## config.mk

```make
export PLATFORM = ihp-sg13g2
export DESIGN_NAME = sync_fifo_flex
export DESIGN_NICKNAME = d
export VERILOG_FILES = /design/src/rtl/fifo_pkg.sv /design/src/rtl/fifo_wrap_ptr.sv /design/src/rtl/sync_fifo_flex.sv
export SDC_FILE = /design/constraint.sdc
export NUM_CORES = 1
export LEC_CHECK = 0
export BUFFER_PORTS_ARGS = -buffer_cell sg13g2_buf_2
export CAP_MARGIN = 30
export CORE_UTILIZATION = 53
export DETAILED_ROUTE_END_ITERATION = 12
export PLACE_DENSITY_LB_ADDON = 0.25
export SLEW_MARGIN = 0
export SYNTH_ARGS = -nofsm -noshare
export SYNTH_HDL_FRONTEND = slang
export SYNTH_SLANG_ARGS = --single-unit
```

## constraint.sdc

```tcl
create_clock -name clk_i -period 0.9 [get_ports clk_i]
set_input_delay 0.135 -clock clk_i [delete_from_list [all_inputs] [get_ports clk_i]]
set_output_delay 0.135 -clock clk_i [all_outputs]
set_load 0.03 [all_outputs]
```

## src/rtl/fifo_pkg.sv

```systemverilog
// Shared types and helpers for the single-clock FIFO family.
package fifo_pkg;

    typedef enum logic {
        FIFO_STD,
        FIFO_FWFT
    } fifo_mode_e;

    // Address width that stays at least 1 bit for a single-entry FIFO.
    function automatic int safe_clog2(input int n);
        return (n <= 1) ? 1 : $clog2(n);
    endfunction

endpackage

```

## src/rtl/fifo_wrap_ptr.sv

```systemverilog
// Modulo-DEPTH pointer: wraps by explicit compare so any DEPTH works.
module fifo_wrap_ptr #(
    parameter int DEPTH = 8,
    parameter int AW    = 3
) (
    input  logic          clk_i,
    input  logic          rst_ni,
    input  logic          clr_i,
    input  logic          inc_i,
    output logic [AW-1:0] ptr_o
);

    localparam logic [AW-1:0] LAST = AW'(DEPTH - 1);

    logic [AW-1:0] ptr_q;
    logic [AW-1:0] ptr_d;

    // NOTE: every variable assigned in always_comb gets a default first, so no path can infer a latch.
    always_comb begin
        ptr_d = ptr_q;
        if (clr_i) begin
            ptr_d = '0;
        end else if (inc_i) begin
            ptr_d = (ptr_q == LAST) ? '0 : ptr_q + 1'b1;
        end
    end

    // NOTE: sequential state uses non-blocking assignments so all registers update from pre-edge values.
    always_ff @(posedge clk_i or negedge rst_ni) begin
        if (!rst_ni) begin
            ptr_q <= '0;
        end else begin
            ptr_q <= ptr_d;
        end
    end

    assign ptr_o = ptr_q;

endmodule

```

## src/rtl/sync_fifo_flex.sv

```systemverilog
// Single-clock FIFO of arbitrary depth with standard or FWFT read, occupancy
// flags, sticky overflow/underflow and a synchronous flush.
module sync_fifo_flex
    import fifo_pkg::*;
#(
    parameter int DW        = 8,
    parameter int DEPTH     = 8,
    parameter int FWFT      = 0,
    parameter int AF_THRESH = DEPTH - 1,
    parameter int AE_THRESH = 1,
    localparam int AW       = safe_clog2(DEPTH),
    localparam int CW       = $clog2(DEPTH + 1)
) (
    input  logic          clk_i,
    input  logic          rst_ni,
    input  logic          clr_i,
    input  logic          push_i,
    input  logic [DW-1:0] data_i,
    input  logic          pop_i,
    output logic [DW-1:0] data_o,
    output logic          full_o,
    output logic          empty_o,
    output logic          almost_full_o,
    output logic          almost_empty_o,
    output logic [CW-1:0] count_o,
    output logic          overflow_o,
    output logic          underflow_o
);

    localparam fifo_mode_e MODE = (FWFT != 0) ? FIFO_FWFT : FIFO_STD;

    // AF_THRESH may be 0 only for DEPTH==1, where the derived default lands.
    if (DEPTH < 1 || AF_THRESH > DEPTH || AF_THRESH < ((DEPTH == 1) ? 0 : 1)) begin : g_bad_af
        $error("sync_fifo_flex: AF_THRESH out of range");
    end
    if (AE_THRESH < 0 || AE_THRESH > DEPTH - 1) begin : g_bad_ae
        $error("sync_fifo_flex: AE_THRESH out of range");
    end

    logic [DW-1:0] mem [DEPTH];
    logic [AW-1:0] wr_ptr;
    logic [AW-1:0] rd_ptr;
    logic [CW-1:0] count_q, count_d;
    logic          overflow_q, overflow_d;
    logic          underflow_q, underflow_d;
    logic          push_acc, pop_acc;

    assign full_o         = (count_q == CW'(DEPTH));
    assign empty_o        = (count_q == '0);
    assign almost_full_o  = (count_q >= CW'(AF_THRESH));
    assign almost_empty_o = (count_q <= CW'(AE_THRESH));
    assign count_o        = count_q;
    assign overflow_o     = overflow_q;
    assign underflow_o    = underflow_q;

    // A flush swallows same-cycle requests, so neither side is accepted.
    assign pop_acc  = pop_i & ~empty_o & ~clr_i;
    assign push_acc = push_i & (~full_o | pop_acc) & ~clr_i;

    fifo_wrap_ptr #(.DEPTH(DEPTH), .AW(AW)) u_wr_ptr (
        .clk_i  (clk_i),
        .rst_ni (rst_ni),
        .clr_i  (clr_i),
        .inc_i  (push_acc),
        .ptr_o  (wr_ptr)
    );

    fifo_wrap_ptr #(.DEPTH(DEPTH), .AW(AW)) u_rd_ptr (
        .clk_i  (clk_i),
        .rst_ni (rst_ni),
        .clr_i  (clr_i),
        .inc_i  (pop_acc),
        .ptr_o  (rd_ptr)
    );

    always_comb begin
        count_d     = count_q;
        overflow_d  = overflow_q;
        underflow_d = underflow_q;
        if (clr_i) begin
            count_d     = '0;
            overflow_d  = 1'b0;
            underflow_d = 1'b0;
        end else begin
            if (push_acc && !pop_acc) begin
                count_d = count_q + 1'b1;
            end else if (pop_acc && !push_acc) begin
                count_d = count_q - 1'b1;
            end
            if (push_i && full_o && !pop_acc) overflow_d = 1'b1;
            if (pop_i && empty_o) underflow_d = 1'b1;
        end
    end

    always_ff @(posedge clk_i or negedge rst_ni) begin
        if (!rst_ni) begin
            count_q     <= '0;
            overflow_q  <= 1'b0;
            underflow_q <= 1'b0;
        end else begin
            count_q     <= count_d;
            overflow_q  <= overflow_d;
            underflow_q <= underflow_d;
        end
    end

    // NOTE: storage has no reset; flags and pointers guard every read, and leaving it out keeps it in plain RAM cells.
    always_ff @(posedge clk_i) begin
        if (push_acc) begin
            mem[wr_ptr] <= data_i;
        end
    end

    if (MODE == FIFO_FWFT) begin : g_fwft
        assign data_o = empty_o ? '0 : mem[rd_ptr];
    end else begin : g_std
        logic [DW-1:0] data_q;

        always_ff @(posedge clk_i or negedge rst_ni) begin
            if (!rst_ni) begin
                data_q <= '0;
            end else if (clr_i) begin
                data_q <= '0;
            end else if (pop_acc) begin
                data_q <= mem[rd_ptr];
            end
        end

        assign data_o = data_q;
    end

endmodule

```

* Yosys cells after proc, flatten, opt, wreduce, memory -nomap -nowiden *
Memory sizes are Yosys's and may differ from the RTL's.
Index checks and enable logic that the tools add are counted.

storage, ports and cells
  register bits after elaboration = 20
  bits in writable memories = 64
  input port bits = 13
  output and inout port bits = 18
  logic and storage cells = 54
  memories = 1

memories
  name  depth  bits a word  read ports  clocked after Yosys merged registers in  wr ports  RTL line              source
  mem   8      8            1           0                                        1         sync_fifo_flex.sv:40  logic [DW-1:0] mem [DEPTH];

operators by class
  add/subtract/negate cells = 4
  order comparisons = 2
  equality and inequality tests = 3
  muxes and demuxes = 17
  bitwise logic cells = 8
  reductions and logical operators = 13

operator list
  kind                                                                                  number
  3-bit two-way mux                                                                     6
  8-bit two-way mux                                                                     2
  4-bit two-way mux                                                                     3
  2-bit nonzero test                                                                    4
  3-bit by 1-bit adder with 3-bit output (second input constant)                        2
  3-bit equality test (second input constant)                                           2
  1-bit two-way mux                                                                     6
  1-bit logical AND                                                                     5
  4-bit by 1-bit adder with 4-bit output (second input constant)                        1
  1-bit AND                                                                             4
  4-bit equality test (second input constant)                                           1
  4-bit by 3-bit greater-or-equal comparator with 1-bit output (second input constant)  1
  4-bit by 1-bit less-or-equal comparator with 1-bit output (second input constant)     1
  4-bit zero test                                                                       1
  4-bit by 1-bit subtractor with 4-bit output (second input constant)                   1
  1-bit NOT                                                                             3
  3-bit nonzero test                                                                    1
  1-bit zero test                                                                       2
  1-bit bitwise OR                                                                      1

* Depth between registers and ports, before layout *
Gate-level depths: netlist of run 1.

  depth in word-level cells = 12
  mapped depth = 7
  gate-level depth less buffers = 5

* Modules after synthesis *
Synthesis of run 1 repeated with hierarchy kept, for this count alone.

unflattened totals
  cells, all modules = 296
  area total of the unflattened synthesis = 7172.2 um^2

by module, submodules not included
  module          times used  cells each  area an instance (um^2)
  sync_fifo_flex  1           274         6715.0
  fifo_wrap_ptr   2           11          228.6

* Least setup slack after synthesis of run 1 *
No wires, ideal clock.

  kind = flip-flop to flip-flop
  start = reg count_q[0] (netlist: count_o[0])
  end = reg count_q[0] (netlist: count_o[0])
  setup time = 0.117 ns
  arrival time = 1.034 ns
  required time = 0.783 ns
  setup slack = -0.251 ns
  stages on the path, launching flop included = 7
  cell sequence = dfrbpq_1 -> buf_8 -> or4_2 -> inv_1 -> nand3_1 -> a21oi_1 -> a21o_1

on the way
  cells in the longest elaborated chain, start to end = 10
  elaborated cells on any way between the ends = 19

ends and longest elaborated chain
  what                                                     RTL line                                    source
  start, declared                                          sync_fifo_flex.sv:43                        logic [CW-1:0] count_q, count_d;
  start signal, assigned                                   sync_fifo_flex.sv:101                       count_q <= count_d;
  4-bit zero test *                                        sync_fifo_flex.sv:49                        assign empty_o = (count_q == '0);
  net empty_o                                              sync_fifo_flex.sv:22                        output logic empty_o,
  1-bit NOT *                                              sync_fifo_flex.sv:57                        assign pop_acc = pop_i & ~empty_o & ~clr_i;
  1-bit AND * (2 in a row)                                 sync_fifo_flex.sv:57
  1-bit bitwise OR                                         sync_fifo_flex.sv:58                        assign push_acc = push_i & (~full_o | pop_acc) & ~clr_i;
  1-bit AND (2 in a row)                                   sync_fifo_flex.sv:58
  1-bit logical AND or 1-bit zero test (tied branches)     sync_fifo_flex.sv:85, sync_fifo_flex.sv:87
  4-bit two-way mux or 1-bit logical AND (tied branches)   sync_fifo_flex.sv:85, sync_fifo_flex.sv:87
  4-bit two-way mux or 3-bit nonzero test (tied branches)  n/a

The timed path passes the listed nets; every way through them passes the cells marked *. The select of a mux whose other input is x is not followed.
A chain may end at the register's enable or synchronous reset.

* Final worst setup path of run 1 *
  start = reg count_q[2] (netlist: count_o[2])
  end = out empty_o

on the way
  cells in the longest elaborated chain, start to end = 1

ends and longest elaborated chain
  what             RTL line
  4-bit zero test  sync_fifo_flex.sv:49
  end, declared    sync_fifo_flex.sv:22

No other way between the ends.

==> impl_metrics.tcl, run 1 <==
set metrics [dict create \
    h-tree-depth 4 \
    crit_family "simple AND/OR/NAND/NOR gates" \
    core_area_um2 13300 \
    startpoint_type "flip-flop" \
    grt_max_degree 17 \
    drive_above_1_share 0.229 \
    vias 2865 \
    dr.pass1.iters 4 \
    syn_area_um2 7320 \
    hp-class "primary input to asynchronous set/reset pin" \
    drv_fanout 1 \
    fin_crit_ns 1.18 \
    cts_root_buf "buf_4" \
    areaGrowthSynthToFinish_pct 31.2 \
    grtUsagemetal2 0.200 \
    syn_inst 305 \
    ys_seq_area_frac 0.562 \
    final_cell_mix "dfrbpq_1, mux2_1, tiehi" \
    fin_skew_ns 0.00550 \
    endpoint_kind "output port" \
    yosysTopAreaCell "dfrbpq_1" \
    ant_nets 0 \
    path_cells "or4_2 -> buf_8 -> inv_8 -> buf_8 -> buf_16" \
    critical_path_arrival_ns 1.04 \
    synth_top_flop_cell "dfrbpq_1" \
    port_buffers 30 \
    drc_errors 0 \
    ir_worst_vdd_mv 8.25 \
    cp_data_required_time_ns 0.76 \
    gr-usage-metal3 0.116 \
    crit_path_frequent_cell "buf_8" \
    finalPower_w 0.00944 \
    p_leak_nw 316 \
    synth_comb_area_leader "multiplexers" \
    nets 496 \
    finalSetupTns_ns -16.76 \
    worstMarginPinSlew_ns 0.238 \
    die_h_um 153 \
    routed_wl_um 13200 \
    grt_first_pass_wirelength_um 20200 \
    yosysTopAreaCellShare 0.562 \
    cts_buffer_depth 2 \
    numCtsBuffers 17 \
    drt_iter0_markers 142 \
    drt-metal2-wl_um 7350 \
    critPathMaxFanout 4 \
    power_density_nw_per_um2 984 \
    setup_viol 90 \
    yosys_warnings 1 \
    overflow 0 \
    viasPerCell 5.81 \
    fin_crit_sh 1.31 \
    clkTransAtPathRegs_ns 0.04 \
    synthMuxAreaShare 0.247 \
    syn_avg_cell_area_um2 24.0 \
    insertion_delay_ns 0.33 \
    grt.metal4_usage 0 \
    grt_use_total 0.0766 \
    ys_ff_latch 84 \
    path_class "flip-flop to output port" \
    fp.dieW_um 153 \
    antenna_cells 0 \
    antenna_found_initial 0 \
    rsz0062_at_grt "true" \
    grt_busiest_layer "Metal2" \
    n_tap_cell 0 \
    status "finished with violations" \
    slowest_stage "or4_2" \
    setup_ws_ns -0.279 \
    ys_types 34 \
    wl_metal3_um 5570 \
    boundaryPins 31 \
    maxSlewViolCount 0 \
    synthTopCellsByArea "dfrbpq_1, mux2_1, mux4_1" \
    hold_violations 0 \
    max_stage_delay_ns 0.27 \
    grt_pass1_vias 2978 \
    r2r_setup_slack_ns -0.25 \
    start_util 0.551 \
    cts_hold_buffers 0 \
    final_common_cell "dfrbpq_1" \
    violations "fanout limit, setup timing" \
    wl_per_cell_um 26.7 \
    fmax_ghz 0.848 \
    relSlewSlack 0.905 \
    gp_congestion 0.491 \
    synth_compound_area_frac 0.0486 \
    clock_sinks 84 \
    synth-simple-area-share 0.0974 \
    worst-path-buf-inv 4 \
    rows 30 \
    max_cap_viol_count 0 \
    wl_metal4_um 255 \
    dieArea_um2 23300 \
    dp_hpwl_um 8600 \
    synthXorXnorAreaFrac 0.00793 \
    cts_tree "done" \
]
## final cells by class
type | instances | area [um2]
Sequential cell | 84 | 4120
Fill cell | 532 | 3680
Multi-Input combinational cell | 200 | 2990
Timing Repair Buffer | 113 | 1530
Tie cell | 64 | 464
Clock buffer | 17 | 392
Clock inverter | 12 | 65.3
Inverter | 3 | 29.0
## final timing paths
kind | startpoint | to | depth (start not counted)
max | count_o[2] | empty_o | 5
min in group clk_i | data_i[3] | mem[3][3] | 2
min reg2reg | overflow_o | overflow_o | 2
max reg2reg | count_o[0] | mem[4][4] | 7
max in group asynchronous | rst_ni | u_wr_ptr.ptr_o[2] | 2
min | rst_ni | data_o[2] | 1
## synth_stat cells, types with 2 or more instances
| cell | count |
|---|---|
| nor2_1 | 10 |
| buf_8 | 3 |
| buf_4 | 4 |
| nand3b_1 | 4 |
| mux2_1 | 66 |
| and2_1 | 3 |
| xor2_1 | 3 |
| nand2_1 | 5 |
| buf_2 | 3 |
| dfrbpq_1 | 84 |
| buf_1 | 6 |
| mux4_1 | 16 |
| nor2b_1 | 13 |
| nand3_1 | 7 |
| nand2b_1 | 9 |
| nand2_2 | 6 |
| nor3_1 | 10 |
| o21ai_1 | 14 |
| and3_1 | 2 |
| inv_1 | 3 |
| a21oi_1 | 21 |
## sequential cells by signal (all words and copies together) (netlist names)
| register | flops |
|---|---|
| u_rd_ptr.ptr_o | 3 |
| overflow_o | 1 |
| mem | 64 |
| underflow_o | 1 |
| count_o | 4 |
| data_o | 8 |
| u_wr_ptr.ptr_o | 3 |
## power breakdown
part | internal, W | switching (W) | total, W
Combinational | 0.000768 | 0.000525 | 0.00129
Clock | 0.00138 | 0.000989 | 0.00237
Sequential | 0.00562 | 0.000164 | 0.00578
Total | 0.00776 | 0.00168 | 0.00944
## through the flow
step           hold slack [ns]  setup slack, ns  instance area [um2]  utilization  cells
5_1_grt                 0.0126           -0.331                 9600        0.723    493
4_1_cts                 0.0145           -0.292                 9270        0.698    482
3_3_place_gp             0.274           -0.114                 8400        0.633    440
2_1_floorplan            0.232           -0.130                 7800            -    368
6_report                0.0243           -0.279                 9600        0.723    493
3_5_place_dp             0.279           -0.154                 8400        0.633    440
## per-layer routing
layer / vias up / share of wire
Metal1: 1496 / -
Metal4: 0 / 0.019
Metal3: 47 / 0.42
Metal5: - / 0
Metal2: 1322 / 0.56
## timing repair
| action | CTS | global route |
|---|---|---|
| gates resized for setup | 30 | 32 |
| pin swaps | 10 | 13 |
| setup endpoints to repair | 85 | 91 |
| setup buffers | 13 | 14 |
## cell families after synthesis
group                  count (synthesis)
multiplexers                          82
AO/OA/AOI/OAI                         38
buffers and inverters                 20
flip-flops                            84
other                                  1
AND/OR/NAND/NOR                       76
XOR/XNOR                               4
Note: power is estimated with default switching activity, not from simulation.
==> run 2, diff against run 1 <==
Settings changed: CORE_UTILIZATION 53 to 55, CTS_BUF_LIST from default to sg13g2_buf_2 sg13g2_buf_4 sg13g2_buf_8.
==> run 2 against run 1 <==
- the flow still finishes with violations (fanout limit, setup timing)
- die area is 2.8% lower
- final area is 0.60% lower
- power is 1.5% higher
- combinational power is 5% higher
- critical path type unchanged
- critical endpoint unchanged
==> impl_metrics.tcl, run 2 (same netlist as run 1, synthesis figures left out) <==
set metrics [dict create \
    wl_metal3_um 5770 \
    grt_use_total 0.0801 \
    power.share.clock 0.256 \
    fin_skew_ns 0.00560 \
    p_leak_nw 300 \
    overflow 0 \
    ant_nets 0 \
    nets 496 \
    endpoint_kind "output port" \
    fin_crit_ns 1.24 \
    violations "fanout limit, setup timing" \
    max_cap_viol_count 0 \
    power_density_nw_per_um2 1000 \
    final_cell_area_um2 9540 \
    setup_ws_ns -0.339 \
    critPathMaxFanout 3 \
    switching_share 0.179 \
    placed_cells 439 \
    wl_per_cell_um 27.3 \
    antenna_cells 0 \
    insertion_delay_ns 0.33 \
    core_area_um2 13000 \
    hold_path_depth 2 \
    routed_wl_um 13600 \
    final_util 0.733 \
    start_util 0.562 \
    drt_iter0_markers 155 \
    wl_metal4_um 465 \
    drc_errors 0 \
    dp_hpwl_um 8820 \
    combPwrFrac 0.141 \
    drt-metal2-wl_um 7310 \
    critical_path_arrival_ns 1.10 \
    relSlewSlack 0.911 \
    hold_violations 0 \
    maxSlewViolCount 0 \
    reg2reg_from "count_o[3]" \
    path_class "flip-flop to output port" \
    grt_pass1_vias 3010 \
    clock_sinks 84 \
    placed_area_um2 8360 \
    status "finished with violations" \
    vias 2918 \
    boundaryPins 31 \
    pwr-share-seq 0.604 \
    antenna_found_initial 0 \
    cts_buffer_depth 2 \
    h-tree-depth 4 \
    startpoint "count_o[3]" \
    finalSetupTns_ns -15.57 \
    final_cells 496 \
    cts_root_buf "buf_4" \
    cp_data_required_time_ns 0.76 \
    internal_power_w 0.00787 \
    startpoint_type "flip-flop" \
    hp-class "primary input to flip-flop" \
    rsz0062_at_grt "true" \
    min_from "data_i[3]" \
    p_sw_w 0.00171 \
    finalPower_w 0.00958 \
    port_buffers 30 \
    drv_fanout 1 \
    final_common_cell "dfrbpq_1" \
    rows 30 \
    die_h_um 150 \
    numCtsBuffers 17 \
    worstMarginPinSlew_ns 0.224 \
    fin_crit_sh 1.38 \
    ir_worst_vdd_mv 11.4 \
    r2r_cells 7 \
    areaGrowthSynthToFinish_pct 30.4 \
    drive_above_1_share 0.232 \
    fp.dieW_um 150 \
    gp_congestion 0.452 \
    final_cell_mix "dfrbpq_1, mux2_1, tiehi" \
    grt_first_pass_wirelength_um 20100 \
    grt_max_degree 17 \
    cts_tree "done" \
    n_tap_cell 0 \
    viasPerCell 5.88 \
    top_register "mem" \
    setup_viol 89 \
    dr.pass1.iters 4 \
    fmax_ghz 0.807 \
    clkTransAtPathRegs_ns 0.04 \
    dieArea_um2 22600 \
    largest_reg_flops 64 \
]
run 2: cell types whose count changed in the layout (fill, tap and decap cells not counted), moves of 2 or more:
cell,change
a21oi_1,+3
buf_8,-4
a21oi_2,-3
buf_2,+8
buf_1,-2
nor3_1,-2
nor3_2,+2
run 2: through the flow:
step / hold WS, ns / setup slack (ns)
5_1_grt: 0.0241 / -0.407
3_5_place_dp: 0.282 / -0.215
3_3_place_gp: 0.273 / -0.162
6_report: 0.0486 / -0.339
4_1_cts: 0.00650 / -0.347
2_1_floorplan: 0.232 / -0.130
run 2: routing by layer:
layer	vias to the layer above	share of wire	GRT usage
Metal2	1345	0.54	0.208
Metal5	-	0	0
Metal3	71	0.43	0.122
Metal4	0	0.034	0
Metal1	1502	-	-
run 2: final timing paths:
| check | to | slack, ns |
|---|---|---|
| worst max-delay path | empty_o | -0.34 |
| worst min-delay path | mem[6][3] | 0.05 |
| worst max register to register | data_o[1] | -0.23 |
| worst min register to register | underflow_o | 0.31 |
| max in group asynchronous | count_o[0] | 0.30 |
| min in group asynchronous | count_o[1] | 0.38 |
run 2: power groups by stage:
stage          Sequential (W)  Clock, W  Combinational, W
6_report              0.00578   0.00245           0.00135
5_1_grt               0.00582   0.00265           0.00145
4_1_cts               0.00578   0.00249           0.00112
3_5_place_dp          0.00583         0           0.00100
3_3_place_gp          0.00582         0          0.000982
2_1_floorplan         0.00582         0          0.000713
run 2: layout make-up:
class | instances | area, um2
clock buffer | 20 | 419
tie | 64 | 464
multi-input combinational | 200 | 2980
inverter | 3 | 29.0
timing repair buffer | 113 | 1460
fill | 513 | 3470
clock inverter | 12 | 65.3
sequential | 84 | 4120
run 2: worst max-delay path, cell delays in order (launching register included):
cell	delay (ns)
dfrbpq_2	0.19
buf_1	0.07
or4_2	0.26
buf_8	0.09
inv_8	0.03
buf_16	0.06
buf_16	0.06
run 2: what timing repair did:
item                       CTS  global route
setup endpoints to repair   87            92
hold endpoints to repair     0             3
pin swaps                    8            12
resized for setup           32            33
hold buffers                 0             1
setup buffers               17             9
==> run 3, diff against run 2 <==
--- a/config.mk
+++ b/config.mk
@@ -8,6 +8,5 @@
 export BUFFER_PORTS_ARGS = -buffer_cell sg13g2_buf_2
 export CAP_MARGIN = 30
-export CORE_UTILIZATION = 55
-export CTS_BUF_LIST = sg13g2_buf_2 sg13g2_buf_4 sg13g2_buf_8
+export CORE_UTILIZATION = 53
 export DETAILED_ROUTE_END_ITERATION = 12
 export PLACE_DENSITY_LB_ADDON = 0.25
==> constraint.sdc (replaced) <==
create_clock -name clk_i -period 0.9 [get_ports clk_i]
set_input_delay 0.09 -clock clk_i [delete_from_list [all_inputs] [get_ports clk_i]]
set_output_delay 0.09 -clock clk_i [all_outputs]
set_load 0.03 [all_outputs]
==> run 3 against run 2 <==
- the flow still finishes with violations (fanout limit, setup timing)
- power decreased by 1.8%
- first-iteration DRC count up 5.8%
- sequential share of layout area fell by 0.34 points
- critical path type unchanged
- highest routed layer unchanged
==> impl_metrics.tcl, run 3 (same netlist as run 1, synthesis figures left out) <==
set metrics [dict create \
    worstMarginPinSlew_ns 0.237 \
    dp_hpwl_um 9070 \
    startpoint_type "flip-flop" \
    viasPerCell 5.65 \
    path_class "flip-flop to output port" \
    drt_iter0_markers 164 \
    ant_nets 0 \
    port_buffers 30 \
    largest_reg_flops 64 \
    violations "fanout limit, setup timing" \
    grt_max_degree 17 \
    critPathMaxFanout 3 \
    setup_viol 86 \
    critical_path_arrival_ns 1.05 \
    gr-usage-metal3 0.116 \
    fin_crit_ns 1.14 \
    overflow 0 \
    grt_pass1_vias 3124 \
    start_util 0.551 \
    grt_busiest_layer "Metal2" \
    finalSetupTns_ns -8.71 \
    grt.metal4_usage 0.000785 \
    antenna_found_initial 0 \
    grt_use_total 0.0809 \
    n_tap_cell 0 \
    hp-class "primary input to flip-flop" \
    final_cell_mix "dfrbpq_1, mux2_1, tiehi" \
    drv_fanout 1 \
    rows 30 \
    nFillCells 529 \
    hold_violations 0 \
    insertion_delay_ns 0.33 \
    fp.dieW_um 153 \
    cts_buffer_depth 2 \
    maxSlewViolCount 0 \
    final_cells 500 \
    fin_crit_sh 1.26 \
    rr_endpoint "overflow_o" \
    vias 2826 \
    power_density_nw_per_um2 978 \
    endpoint_kind "output port" \
    drive_above_1_share 0.228 \
    final_common_cell "dfrbpq_1" \
    ir_worst_vdd_mv 14.6 \
    core_area_um2 13300 \
    dr.pass1.iters 4 \
    drc_errors 0 \
    r2r_setup_slack_ns -0.23 \
    max_cap_viol_count 0 \
    areaGrowthSynthToFinish_pct 31.5 \
    wl_per_cell_um 26.3 \
    status "finished with violations" \
    r2r_cells 10 \
    clkTransAtPathRegs_ns 0.04 \
    reg2reg_from "count_o[0]" \
    relSlewSlack 0.906 \
    antenna_cells 0 \
    grtUsagemetal2 0.220 \
    placed_cells 439 \
    setup_ws_ns -0.237 \
    grt_first_pass_wirelength_um 21400 \
    routed_wl_um 13100 \
    boundaryPins 31 \
    fin_skew_ns 0.00510 \
    p_leak_nw 313 \
    cp_data_required_time_ns 0.81 \
    rsz0062_at_grt "true" \
    dieArea_um2 23300 \
    hold_ws_ns 0.0111 \
    fmax_ghz 0.879 \
    cts_root_buf "buf_4" \
    top_register "mem" \
    numCtsBuffers 17 \
    cts_tree "done" \
    crit_path_end "empty_o" \
    startpoint "count_o[3]" \
    h-tree-depth 4 \
    clock_sinks 84 \
    gp_congestion 0.497 \
    nets 503 \
    die_h_um 153 \
]
## run 3: power breakdown
part	internal [W]	total [W]	switching (W)
clock network	0.00138	0.00235	0.000976
logic	0.000759	0.00127	0.000512
registers	0.00562	0.00578	0.000163
## run 3: critical path, cell delays in order (launching register included)
cell      delay [ns]
dfrbpq_2        0.19
or4_2           0.28
buf_8           0.10
inv_8           0.03
buf_16          0.06
buf_16          0.06
## run 3: per-layer routing
layer   wire (um)  share of wire  up-vias
Metal5          0              0        -
Metal4        179          0.014        0
Metal3       5330           0.41       50
Metal2       7630           0.58     1262
Metal1          -              -     1514
## run 3: final cells by class
class,instances,area (um2),area share
multi-input cells,200,2990,0.311
flip-flops and latches,84,4120,0.429
inverters,3,29.0,0.00302
clock buffers,17,392,0.0407
repair buffers,120,1550,0.161
clock inverters,12,65.3,0.00679
tie cells,64,464,0.0483
## run 3: repair_timing
item / 4_1_cts / 5_1_grt
hold endpoints to repair: 21 / 2
pin swaps: 15 / 12
setup buffers: 25 / 6
setup endpoints to repair: 87 / 91
resized for setup: 31 / 18
hold buffers: 6 / 2
cloned: 0 / 0
## run 3: worst min-delay path by stage
stage                      from     endpoint  cells past startpoint
global route          data_i[4]    mem[7][4]                      2
floorplan                rst_ni    data_o[0]                      0
global placement    underflow_o  underflow_o                      2
detailed placement  underflow_o  underflow_o                      2
finish                data_i[4]    mem[7][4]                      2
CTS                   data_i[5]    mem[6][5]                      2
## run 3: per-stage QoR
step                      total power, W  utilization  setup slack (ns)  cell area [um2]
after floorplan                  0.00653            -            -0.130             7800
after global placement           0.00680        0.636            -0.108             8440
after detailed placement         0.00685        0.636            -0.155             8440
after CTS                        0.00938        0.714            -0.261             9490
after global routing             0.00976        0.724            -0.295             9620
final                            0.00941        0.724            -0.237             9620
